## src/rtl/regfile_write_arbiter_if.sv

```systemverilog
// regfile_write_arbiter_if: writeback request, register-file write port and hazard signals
interface regfile_write_arbiter_if #(
   parameter int DATA_WIDTH = 8,
   parameter int ADDR_WIDTH = 3
);
   localparam int NREG = 2**ADDR_WIDTH;
   logic                  REQA_VALID;
   logic                  REQA_READY;
   logic [ADDR_WIDTH-1:0] REQA_ADDR;
   logic [DATA_WIDTH-1:0] REQA_DATA;
   logic                  REQB_VALID;
   logic                  REQB_READY;
   logic [ADDR_WIDTH-1:0] REQB_ADDR;
   logic [DATA_WIDTH-1:0] REQB_DATA;
   logic [ADDR_WIDTH-1:0] RD_ADDR1;
   logic [ADDR_WIDTH-1:0] RD_ADDR2;
   logic                  WRITE;
   logic [ADDR_WIDTH-1:0] INADDRESS;
   logic [DATA_WIDTH-1:0] IN;
   logic [NREG-1:0]       PENDING;
   logic                  HAZARD;
   logic                  STALL;
   modport master (
      output REQA_VALID, REQA_ADDR, REQA_DATA, REQB_VALID, REQB_ADDR, REQB_DATA, RD_ADDR1, RD_ADDR2,
      input  REQA_READY, REQB_READY, WRITE, INADDRESS, IN, PENDING, HAZARD, STALL
   );
   modport slave (
      input  REQA_VALID, REQA_ADDR, REQA_DATA, REQB_VALID, REQB_ADDR, REQB_DATA, RD_ADDR1, RD_ADDR2,
      output REQA_READY, REQB_READY, WRITE, INADDRESS, IN, PENDING, HAZARD, STALL
   );
endinterface

```

## src/rtl/regfile_write_arbiter.sv

```systemverilog
// regfile_write_arbiter: round-robin sharing of the register-file write port between ALU (A) and load (B) writeback
module regfile_write_arbiter #(
   parameter int DATA_WIDTH = 8,
   parameter int ADDR_WIDTH = 3,
   parameter bit PROTECT_R0 = 1'b0
) (
   input logic                    CLK,
   input logic                    RESET,
   regfile_write_arbiter_if.slave bus
);
   localparam int NREG = 2**ADDR_WIDTH;
   typedef enum logic {PRIO_A, PRIO_B} prio_t;
   prio_t                 prio_q, prio_d;
   logic                  write_q, write_d;
   logic [ADDR_WIDTH-1:0] addr_q, addr_d, addr_sel;
   logic [DATA_WIDTH-1:0] data_q, data_d;
   logic [NREG-1:0]       pending_q, pending_d;
   logic                  grant_a, grant_b, xfer;
   always_comb begin
      grant_a   = ~RESET & bus.REQA_VALID & (~bus.REQB_VALID | (prio_q == PRIO_A));
      grant_b   = ~RESET & bus.REQB_VALID & ~grant_a;
      xfer      = grant_a | grant_b;
      addr_sel  = grant_a ? bus.REQA_ADDR : bus.REQB_ADDR;
      prio_d    = grant_a ? PRIO_B : grant_b ? PRIO_A : prio_q;
      // protected r0 writes complete the handshake but never reach the register file
      write_d   = xfer & ~(PROTECT_R0 && (addr_sel == '0));
      addr_d    = xfer ? addr_sel : addr_q;
      data_d    = grant_a ? bus.REQA_DATA : grant_b ? bus.REQB_DATA : data_q;
      pending_d = (pending_q & ~(NREG'(write_q) << addr_q)) | (NREG'(write_d) << addr_d);
   end
   always_ff @(posedge CLK) begin
      if (RESET) begin
         prio_q    <= PRIO_A;
         write_q   <= 1'b0;
         addr_q    <= '0;
         data_q    <= '0;
         pending_q <= '0;
      end else begin
         prio_q    <= prio_d;
         write_q   <= write_d;
         addr_q    <= addr_d;
         data_q    <= data_d;
         pending_q <= pending_d;
      end
   end
   assign bus.REQA_READY = grant_a;
   assign bus.REQB_READY = grant_b;
   assign bus.WRITE      = write_q;
   assign bus.INADDRESS  = addr_q;
   assign bus.IN         = data_q;
   assign bus.PENDING    = pending_q;
   assign bus.HAZARD     = pending_q[bus.RD_ADDR1] | pending_q[bus.RD_ADDR2];
   assign bus.STALL      = (bus.REQA_VALID & ~grant_a) | (bus.REQB_VALID & ~grant_b);
endmodule

```

## src/flat_wrapper.sv

```systemverilog
// flat-port wrapper written by rule: the top's interface ports become plain ports
module regfile_write_arbiter_flat 
#(
   parameter int DATA_WIDTH = 8,
   parameter int ADDR_WIDTH = 3,
   parameter bit PROTECT_R0 = 1'b0
)
  (CLK, RESET, bus_REQA_VALID, bus_REQA_ADDR, bus_REQA_DATA, bus_REQB_VALID, bus_REQB_ADDR, bus_REQB_DATA, bus_RD_ADDR1, bus_RD_ADDR2, bus_REQA_READY, bus_REQB_READY, bus_WRITE, bus_INADDRESS, bus_IN, bus_PENDING, bus_HAZARD, bus_STALL);
  regfile_write_arbiter_if #(.DATA_WIDTH(DATA_WIDTH), .ADDR_WIDTH(ADDR_WIDTH)) bus_i ();
  input logic CLK;
  input logic RESET;
  input wire logic [$bits(bus_i.REQA_VALID)-1:0] bus_REQA_VALID;
  input wire logic [$bits(bus_i.REQA_ADDR)-1:0] bus_REQA_ADDR;
  input wire logic [$bits(bus_i.REQA_DATA)-1:0] bus_REQA_DATA;
  input wire logic [$bits(bus_i.REQB_VALID)-1:0] bus_REQB_VALID;
  input wire logic [$bits(bus_i.REQB_ADDR)-1:0] bus_REQB_ADDR;
  input wire logic [$bits(bus_i.REQB_DATA)-1:0] bus_REQB_DATA;
  input wire logic [$bits(bus_i.RD_ADDR1)-1:0] bus_RD_ADDR1;
  input wire logic [$bits(bus_i.RD_ADDR2)-1:0] bus_RD_ADDR2;
  output wire logic [$bits(bus_i.REQA_READY)-1:0] bus_REQA_READY;
  output wire logic [$bits(bus_i.REQB_READY)-1:0] bus_REQB_READY;
  output wire logic [$bits(bus_i.WRITE)-1:0] bus_WRITE;
  output wire logic [$bits(bus_i.INADDRESS)-1:0] bus_INADDRESS;
  output wire logic [$bits(bus_i.IN)-1:0] bus_IN;
  output wire logic [$bits(bus_i.PENDING)-1:0] bus_PENDING;
  output wire logic [$bits(bus_i.HAZARD)-1:0] bus_HAZARD;
  output wire logic [$bits(bus_i.STALL)-1:0] bus_STALL;
  assign bus_i.REQA_VALID = bus_REQA_VALID;
  assign bus_i.REQA_ADDR = bus_REQA_ADDR;
  assign bus_i.REQA_DATA = bus_REQA_DATA;
  assign bus_i.REQB_VALID = bus_REQB_VALID;
  assign bus_i.REQB_ADDR = bus_REQB_ADDR;
  assign bus_i.REQB_DATA = bus_REQB_DATA;
  assign bus_i.RD_ADDR1 = bus_RD_ADDR1;
  assign bus_i.RD_ADDR2 = bus_RD_ADDR2;
  assign bus_REQA_READY = bus_i.REQA_READY;
  assign bus_REQB_READY = bus_i.REQB_READY;
  assign bus_WRITE = bus_i.WRITE;
  assign bus_INADDRESS = bus_i.INADDRESS;
  assign bus_IN = bus_i.IN;
  assign bus_PENDING = bus_i.PENDING;
  assign bus_HAZARD = bus_i.HAZARD;
  assign bus_STALL = bus_i.STALL;
  regfile_write_arbiter #(.DATA_WIDTH(DATA_WIDTH), .ADDR_WIDTH(ADDR_WIDTH), .PROTECT_R0(PROTECT_R0)) u_core (.CLK(CLK), .RESET(RESET), .bus(bus_i));
endmodule
```

## config.mk

```make
export PLATFORM = ihp-sg13g2
export DESIGN_NAME = regfile_write_arbiter_flat
export DESIGN_NICKNAME = d
export VERILOG_FILES = /design/src/rtl/regfile_write_arbiter_if.sv /design/src/rtl/regfile_write_arbiter.sv /design/src/flat_wrapper.sv
export SDC_FILE = /design/constraint.sdc
export NUM_CORES = 1
export LEC_CHECK = 0
export BUFFER_PORTS_ARGS = -buffer_cell sg13g2_buf_2
export CORE_MARGIN = 20
export CORE_UTILIZATION = 50
export CTS_CLUSTER_DIAMETER = 40
export DETAILED_ROUTE_END_ITERATION = 12
export GPL_TIMING_DRIVEN = 0
export PLACE_DENSITY = 0.8
export SETUP_SLACK_MARGIN = 0.15
export SLEW_MARGIN = 20
export SYNTH_ARGS = -nofsm -noshare
export SYNTH_HDL_FRONTEND = slang
export SYNTH_SLANG_ARGS = --single-unit
```

## constraint.sdc

```tcl
create_clock -name CLK -period 3.4 [get_ports CLK]
set_clock_uncertainty 0.2 [all_clocks]
set_input_delay 0.34 -clock CLK [delete_from_list [all_inputs] [get_ports CLK]]
set_output_delay 0.34 -clock CLK [all_outputs]
set_load 0.005 [all_outputs]
```

* Word-level counts from Yosys, hierarchy flattened
Cells that the tools add are included.
** Storage, ports and cells
- Bits in registers :: 21
- Input port bits :: 32
- Output and inout bits :: 24
- Logic and storage cells :: 38
** Cells by class
- $lt $le $gt $ge :: 2
- Shifts and indexed selects :: 2
- Multiplexer cells :: 10
- Bitwise gates (word level) :: 18
- Reductions and logical operators :: 1
** Operators with widths (count)
- $mux 8 :: 2
- $shl 1x3->8 :: 2
- $and 8x8->8 :: 1
- $lt 3x4->1 const B :: 2
- $not 8->8 :: 1
- $or 8x8->8 :: 1
- $and 1x1->1 :: 6
- $bmux 1 s3 :: 2
- $mux 3 :: 2
- $not 1->1 :: 5
- $mux 1 :: 4
- $or 1x1->1 :: 4
- $reduce_bool 2->1 :: 1

* Logic depth before layout (Yosys ltp)
Gate-level depths: netlist (run 1).
- Depth in word-level cells :: 9
- Depth in mapped cells :: 7

* Worst setup path after synthesis (run 1)
No wires, ideal clock.
- Path kind :: input port to output port
- From :: input port bus_REQB_VALID
- To :: output port bus_STALL
- Data arrival time :: 0.752 ns
- Data required time :: 2.860 ns
- Setup slack :: 2.108 ns
- Stages :: 4
- Path through :: buf_8 > buf_1 > a21oi_1 > a21oi_1
** Between the ends
- Longest elaborated chain between the ends :: 8
** Ends and longest elaborated chain
- start, declared :: RTL line flat_wrapper.sv:15 : input wire logic [$bits(bus_i.REQB_VALID)-1:0] bus_REQB_VALID;
- $not 1->1 :: RTL line regfile_write_arbiter.sv:20 : grant_a = ~RESET & bus.REQA_VALID & (~bus.REQB_VALID | (prio_q == PRIO_A));
- $or 1x1->1 :: RTL line regfile_write_arbiter.sv:20
- $and 1x1->1 :: RTL line regfile_write_arbiter.sv:20
- $not 1->1 :: RTL line regfile_write_arbiter.sv:21, regfile_write_arbiter.sv:53
- $and 1x1->1 :: RTL line regfile_write_arbiter.sv:21 : grant_b = ~RESET & bus.REQB_VALID & ~grant_a;
- $not 1->1 :: RTL line regfile_write_arbiter.sv:53 : assign bus.STALL = (bus.REQA_VALID & ~grant_a) | (bus.REQB_VALID & ~grant_b);
- $and 1x1->1 :: RTL line regfile_write_arbiter.sv:53
- $or 1x1->1 (*) :: RTL line regfile_write_arbiter.sv:53
- end, declared :: RTL line flat_wrapper.sv:27 : output wire logic [$bits(bus_i.STALL)-1:0] bus_STALL;
Mark *: on every way between the ends. The rest lies on a longest branch, timed or not.

* Worst setup path in the final report (run 1)
- From :: input port bus_REQB_VALID
- To :: output port bus_REQA_READY
** Between the ends
- Longest elaborated chain between the ends :: 3
** Ends and longest elaborated chain
- $not 1->1 :: RTL line regfile_write_arbiter.sv:20
- $or 1x1->1 :: RTL line regfile_write_arbiter.sv:20
- $and 1x1->1 :: RTL line regfile_write_arbiter.sv:20
- end, declared :: RTL line flat_wrapper.sv:20 : output wire logic [$bits(bus_i.REQA_READY)-1:0] bus_REQA_READY;
No other way between the ends.

==> results by group, run 1 <==
Routing
  – Vias per cell: ~5.6
  – DRC: 0
  – Final ANT Viol Nets: 0
  – Metal2 wire length: ~3.1 mm
  – WL/cell: 23.95 um
  – DRT iter0 DRCs: 42
  – First-pass DRT Iterations: 4
  – Metal4 Routed Length: 110 um
  – WL final: 5.580 mm
  – Metal3 routed WL: 2.326 mm
  – Via count: 1300
  – Uppermost layer routed: Metal4

Floorplanning
  – Die Span Y: 108.5 um
  – I/O Pins: between 50 and 60
  – Initial Utilization: ~54%
  – # rows: 17
  – Area of the core: 4380 sq um
  – Die Area: 11770 sq um
  – Well Taps: 0
  – Width of the die: 108.5 um

Setup path
  – Critical path's largest stage delay: 0.16 ns
  – Worst Path Buf+Inv: 6
  – Critical Path Start: bus_REQB_VALID
  – Critical Path End Type: primary output
  – CP cell instances: buf_8 -> buf_1 -> nand2_2 -> nand3_1 -> buf_2 -> inv_2 -> buf_1 -> buf_2
  – CP Data Required Time: 2.86 ns
  – CP Class: primary input to primary output
  – Critical Path Source Type: primary input
  – CP delay by family, top: buffers and inverters
  – Reg-to-reg critical path startpoint: u_core.prio_q$_SDFFE_PP0P_
  – Crit path max-delay cell type: buf_1
  – CP arrival: 1.22 ns
  – Worst-path fanout max: 8

Placement
  – GPL Wtd Cong: around 0.58
  – Placed wire-length estimate: 4.651 mm
  – Port Buffers: 52

Layout
  – Fillcell total: 236
  – Final Core Density: 70.22%
  – Ratio of cells with drive above 1 in the final layout: ~28%
  – P&R area growth vs syn: 31.09%
  – Final #Nets: 264
  – ANT cells: 0

Yosys
  – Synth cell types: 28
  – Yosys reg bits: 21
  – Avg Cell Area, Syn: around 16 sq um
  – Post-synth top flop: dfrbpq_1
  – Syn. warnings: 1
  – Commonest cells in the netlist: 24 x nor2_1, 21 x dfrbpq_1, 21 x o21ai_1
  – Post-synthesis cell count: 146
  – Post-Syn Area: 2346 sq um
  – Count leader, synth: nor2_1
  – Largest cells by area after synthesis: dfrbpq_1 44%, o21ai_1 8.1%, nor2_1 7.4%, mux4_1 6.5%, mux2_1 5.4%
  – Register area share after synthesis: about 44%
  – Area leader, netlist: dfrbpq_1
  – Post-synth top area share: 43.85%

Clocking
  – Hold-fix buffer count after cts: 0
  – Latest clock arrival within the worst-skew pair: 0.20 ns
  – CTS sink cnt: 21
  – Number of CTS-inserted buffers: 5
  – Clk Tree Root Cell: buf_2
  – Post-CTS setup buffers: 0
  – CTS tree: built
  – Clk pin slew, worst setup/hold paths: 0.07 ns
  – Max H-tree Level: 2
  – Quantity of gates resized following cts: 0
  – CTS Buffer Depth: 2

Timing
  – Worst-margin pin slew: 0.3037 ns
  – Period utilisation layout: 51.82%
  – F_max: 0.5676 GHz
  – Max-fanout violation count: 0
  – Slew headroom: 87.89%
  – Max Slew Vio Count: 0
  – # setup viols final: 0
  – Endpoints failing hold: 0
  – Post-layout minimum cycle time: approximately 1.8 ns
  – RSZ-0062 raised after global routing: false
  – Fin Setup TNS: 0 ns

GRT
  – Vias in the first global route: 1326
  – Gr ovfl total: 0
  – Gr usage total: between 6 and 7%
  – Largest net degree at the start of global routing: 9
  – First-pass GRT wire length: 8.676 mm
  – Initial antenna violation count: 0

Min path
  – Worst Hold Class: primary input to flip-flop
  – Min-delay src: bus_REQA_DATA[7]

Pwr
  – Pleak: 96.01 nW
  – Pwr dens: approximately 180 nW/um^2
  – Peak supply drop: 0.005249 V

Flow run
  – Max Cap Viol: 0

Outcome
  – Outcome: complete, no violations
-- flip-flops by register name, indices dropped and copies added (netlist names) --
register	count
u_core.bus.INADDRESS	3
u_core.bus.IN	8
u_core.bus.PENDING	8
u_core.prio_q	1
u_core.bus.WRITE	1
-- tightest hold or removal path: stages --
cell	delay (ns)
buf_2	0.06
nor2_1	0.06
nor3_1	0.04
-- final timing paths --
kind              slack [ns]  cells past startpoint                                 end
hold / removal          0.12                      3       u_core.bus.IN[7]$_SDFFE_PP0P_
setup reg to reg        2.11                      7       u_core.bus.IN[5]$_SDFFE_PP0P_
setup / recovery        1.64                      8                      bus_REQA_READY
hold reg to reg         0.14                      2  u_core.bus.INADDRESS[0]$_SDFF_PP0_
-- logic make-up (layout without fill, tap and decap cells) --
kind of cell	after synthesis	in the layout	share of synthesized area, %
AOI/OAI and AO/OA	33	33	13.53
DFF	21	21	43.85
buffers and inverters	12	79	5.569
and+or+nand+nor	68	68	24.83
other	1	21	0.3094
muxes	11	11	11.91
-- layout by cell type, fill, tap and decap left out, types with 2 or more instances in the layout --
| cell type | netlist | layout |
|---|---|---|
| buf_2 | 1 | 58 |
| nor2_1 | 24 | 24 |
| o21ai_1 | 21 | 21 |
| dfrbpq_1 | 21 | 21 |
| tiehi | 1 | 21 |
| buf_1 | 3 | 10 |
| nand2_1 | 8 | 8 |
| nor3_1 | 8 | 8 |
| nor2b_1 | 8 | 8 |
| inv_1 | 4 | 7 |
| mux2_1 | 7 | 7 |
| a21oi_1 | 6 | 6 |
| nand3_1 | 5 | 5 |
| mux4_1 | 4 | 4 |
| nand2b_1 | 4 | 4 |
| a22oi_1 | 3 | 3 |
| buf_8 | 3 | 3 |
| and3_1 | 2 | 2 |
| and2_1 | 2 | 2 |
| a21o_1 | 2 | 2 |
| or2_1 | 2 | 2 |
-- cell type report --
class	count	area, sq um	area share (%)
Sequential cell	21	1029	33.45
Inverter	5	29.03	0.9440
Clock buffer	5	45.36	1.475
Tie cell	21	152.4	4.956
Buffer	7	101.6	3.304
Timing Repair Buffer	59	522.5	16.99
Clock inverter	3	16.33	0.5310
Multi-Input combinational cell	112	1179	38.35
-- per-layer routing --
metal | vias to the layer above | track usage (%)
Metal1 | 680 | -
Metal2 | 596 | 18.57
Metal3 | 24 | 9.259
Metal4 | 0 | 0
Metal5 | - | 0
-- power by group --
| part | switching [mW] | internal (mW) | total [mW] |
|---|---|---|---|
| Sequential | 0.00821 | 0.351 | 0.359 |
| Clock | 0.0553 | 0.0321 | 0.0875 |
| Combinational | 0.0439 | 0.0487 | 0.0926 |
| Total | 0.107 | 0.432 | 0.539 |
-- through the flow --
step	cell area (sq um)	hold WS [ns]	total power, mW	setup slack (ns)	cells
2_1_floorplan	2491	0.1074	0.4164	2.108	166
3_3_place_gp	2963	0.1211	0.4517	1.939	218
3_5_place_dp	3014	0.1314	0.4573	1.657	225
4_1_cts	3075	0.1078	0.5413	1.648	233
5_1_grt	3075	0.09530	0.5615	1.562	233
6_report	3075	0.1188	0.5394	1.638	233
Power figures use the tool's default switching activity.
==> inputs of run 2 (changes only) <==
- ABC_AREA: default -> 1
- CORE_UTILIZATION: 50 -> 45
- PLACE_DENSITY: 0.8 -> 0.77
- clock period: 3.4 -> 1.4 ns (I/O delays scaled with it)
==> run 2 against run 1 <==
Effect of this change: clock power grew to 3.1 times the previous value; largest cell class unchanged; highest routed layer is now Metal5; register-to-register slack worse by 2.0 ns; via count is 12% higher; critical path depth is 1 higher; global-route usage hardly changed; power grew to 2.7 times the previous value.
==> results by group, run 2 <==
GRT
  – Largest net degree at the start of global routing: 9 (unchanged)
  – Initial antenna violation count: 0 (unchanged)
  – First-pass GRT wire length: 8.791 mm (+1.3%)
  – Gr ovfl total: 0 (unchanged)
  – Vias in the first global route: 1366 (+3.0%)
  – Gr usage total: 6.627% (-0.012 points)

Setup path
  – Critical Path End Type: flip-flop
  – CP Data Required Time: 1.25 ns (-1.61 ns)
  – R2r endpoint: u_core.bus.IN[5]$_SDFFE_PP0P_
  – CP Class: flip-flop to flip-flop
  – Reg2reg path depth: 9 (+2)
  – CP arrival: 1.12 ns (-0.10 ns)
  – Critical Path Start: u_core.prio_q$_SDFFE_PP0P_
  – Worst R2R Setup Slack: 0.13 ns (-1.98 ns)
  – Reg-to-reg critical path startpoint: u_core.prio_q$_SDFFE_PP0P_
  – Critical Path Source Type: flip-flop
  – Worst-path fanout max: 8 (unchanged)

Timing
  – Period utilisation layout: around nine tenths
  – Final hold slack: 0.009395 ns (-0.1094 ns)
  – # setup viols final: 0 (unchanged)
  – Slew headroom: 93.07% (+5.2 points)
  – Worst-margin pin slew: 0.1738 ns (-0.1299 ns)
  – F_max: ~0.79 GHz
  – Max Slew Vio Count: 0 (unchanged)
  – Endpoints failing hold: 0 (unchanged)
  – Post-layout minimum cycle time: 1.268 ns
  – Fin Setup TNS: 0 ns (unchanged)
  – RSZ-0062 raised after global routing: true
  – Max-fanout violation count: 0 (unchanged)

Placement
  – Inst Count DP: 243 (+8.0%)
  – GPL Wtd Cong: 0.5335 (-8.3%)
  – Placed wire-length estimate: 4.450 mm (-4.3%)
  – Post-DP Area: 2947 sq um (-2.2%)
  – Port Buffers: 55 (+5.8%)

Floorplanning
  – I/O Pins: 56 (unchanged)
  – Die Span Y: 111.0 um (+2.3%)
  – # rows: 18 (+1)
  – Well Taps: 0 (unchanged)
  – Area of the core: 4801 sq um (+9.6%)
  – Die Area: 12310 sq um (+4.6%)
  – Width of the die: 111.0 um (+2.3%)
  – Initial Utilization: 47.20% (-6.4 points)

Layout
  – Fillcell total: 239 (+1.3%)
  – Total area of sequential cells: 1040 sq um (+1.1%)
  – Final Non-Filler Cells: 279 (+20%)
  – Commonest non-fill, non-tap cells in the layout: 57 x buf_2, 34 x o21ai_1, 21 x tiehi
  – P&R area growth vs syn: 52.60%
  – Design area: 3458 sq um (+12%)
  – ANT cells: 0 (unchanged)
  – Area of the multi-input gates: 1094 sq um (-7.2%)
  – Commonest non-fill, non-tap cell in the layout: buf_2
  – Final #Nets: 310 (+17%)
  – Ratio of cells with drive above 1 in the final layout: 31.54% (+3.2 points)

Clocking
  – Clk Tree Root Cell: buf_4
  – Number of CTS-inserted buffers: 5 (unchanged)
  – Latest clock arrival within the worst-skew pair: 0.19 ns (about the same)
  – Max H-tree Level: 2 (unchanged)
  – Clk pin slew, worst setup/hold paths: 0.04 ns (-0.03 ns)
  – CTS tree: built
  – CTS sink cnt: 21 (unchanged)
  – CTS Buffer Depth: 2 (unchanged)

Routing
  – WL final: 5.899 mm (+5.7%)
  – Metal2 wire length: 3.448 mm (+9.7%)
  – Metal4 Routed Length: 219 um (+99%)
  – Vias per cell: 5.233 (-6.2%)
  – Final ANT Viol Nets: 0 (unchanged)
  – DRT iter0 DRCs: 68 (+62%)
  – Via count: 1460 (+12%)
  – DRC: 0 (unchanged)
  – First-pass DRT Iterations: 4 (unchanged)
  – WL/cell: 21.14 um (-12%)
  – Metal3 routed WL: 2.215 mm (-4.8%)

Yosys
  – Area leader, netlist: dfrbpq_1
  – Post-synthesis cell count: 163 (+12%)
  – Largest cells by area after synthesis: dfrbpq_1 45%, o21ai_1 14%, a21oi_1 7.6%, nand2_1 7.0%, nand3_1 6.4%
  – Yosys reg bits: 21 (unchanged)
  – Post-synth top flop: dfrbpq_1
  – Post-Syn Area: 2266 sq um (-3.4%)
  – Avg Cell Area, Syn: 13.90 sq um (-13%)
  – Syn. warnings: 1 (unchanged)
  – Register area share after synthesis: 45.40% (+1.5 points)
  – Post-synth top area share: 45.40% (+1.5 points)
  – Synth cell types: 22 (-21%)
  – Count leader, synth: o21ai_1
  – Commonest cells in the netlist: 34 x o21ai_1, 22 x nand2_1, 21 x dfrbpq_1, 19 x a21oi_1, 16 x nand3_1

Flow run
  – Max Cap Viol: 0 (unchanged)

Min path
  – WHS Path Cells: 4 (+1)
  – Min-delay src: bus_REQA_DATA[4]
  – End of the worst hold path: u_core.bus.IN[4]$_SDFFE_PP0P_
  – Worst Hold Class: primary input to flip-flop

Pwr
  – Pwr dens: 414.5 nW/um^2 (+140%)
  – Pleak: 107.7 nW (+12%)
  – Peak supply drop: 0.004116 V (-22%)

Outcome
  – Outcome: complete, no violations
==> run 2: stage by stage <==
stage / worst slack (ns) / utilization [%] / total power [mW]
floorplan: 0.3532 / - / 0.9998
global placement: 0.1191 / 60.62 / 1.096
detailed placement: -0.1682 / 61.38 / 1.106
finish: 0.1320 / 72.03 / 1.434
global route: 0.08315 / 72.03 / 1.496
CTS: 0.1509 / 67.46 / 1.399
==> run 2: area by class of cell <==
class	count	area share, %
timing repair buffer	88	25.71
clock buffer	5	2.099
tie	21	4.407
clock inverter	3	0.4722
multi-input combinational	121	31.64
buffer	5	2.518
inverter	15	3.095
sequential	21	30.06
==> run 2: timing repair <==
action	in CTS	in global routing
hold buffers	12	0
gates resized for setup	4	22
pin swaps	0	11
cloned	0	0
endpoints found under the hold margin	10	0
endpoints found under the setup margin	15	15
setup buffers	0	16
==> run 2: logic make-up (layout without fill, tap and decap cells) <==
| family | Yosys count | count (layout) | share of synthesized area (%) |
|---|---|---|---|
| DFF | 21 | 21 | 45.40 |
| other | 1 | 21 | 0.3203 |
| and+or+nand+nor | 67 | 67 | 25.86 |
| buffers and inverters | 20 | 116 | 6.725 |
| AOI/OAI and AO/OA | 54 | 54 | 21.70 |
==> run 2: layer usage <==
layer   part of all wire, %  global-route usage (%)  up-vias
Metal5                 0.27                       0        -
Metal4                  3.7                       0        5
Metal3                   38                   8.886       46
Metal2                   58                   19.01      625
Metal1                    -                       -      784
==> run 2: critical path: stages (launching register included) <==
cell and delay, ns:
dfrbpq_2 0.19, nand2_2 0.06, nand3_1 0.08, buf_8 0.10
nand2_2 0.10, inv_4 0.05, buf_1 0.08, buf_1 0.08
nand2_1 0.07, a21oi_1 0.11
==> run 2: how the worst max path moves through the flow <==
| stage | to | slack [ns] | depth (start not counted) |
|---|---|---|---|
| floorplan | u_core.bus.PENDING[0]$_SDFF_PP0_ | 0.35 | 9 |
| global placement | u_core.bus.PENDING[3]$_SDFF_PP0_ | 0.12 | 10 |
| detailed placement | u_core.bus.IN[6]$_SDFFE_PP0P_ | -0.17 | 11 |
| CTS | u_core.bus.IN[6]$_SDFFE_PP0P_ | 0.15 | 8 |
| global route | u_core.bus.IN[5]$_SDFFE_PP0P_ | 0.08 | 9 |
| finish | u_core.bus.IN[5]$_SDFFE_PP0P_ | 0.13 | 9 |
==> run 2: report_power, final <==
group / switching [mW] / internal [mW]
clock network: 0.135 / 0.138
registers: 0.0221 / 0.867
logic: 0.129 / 0.142
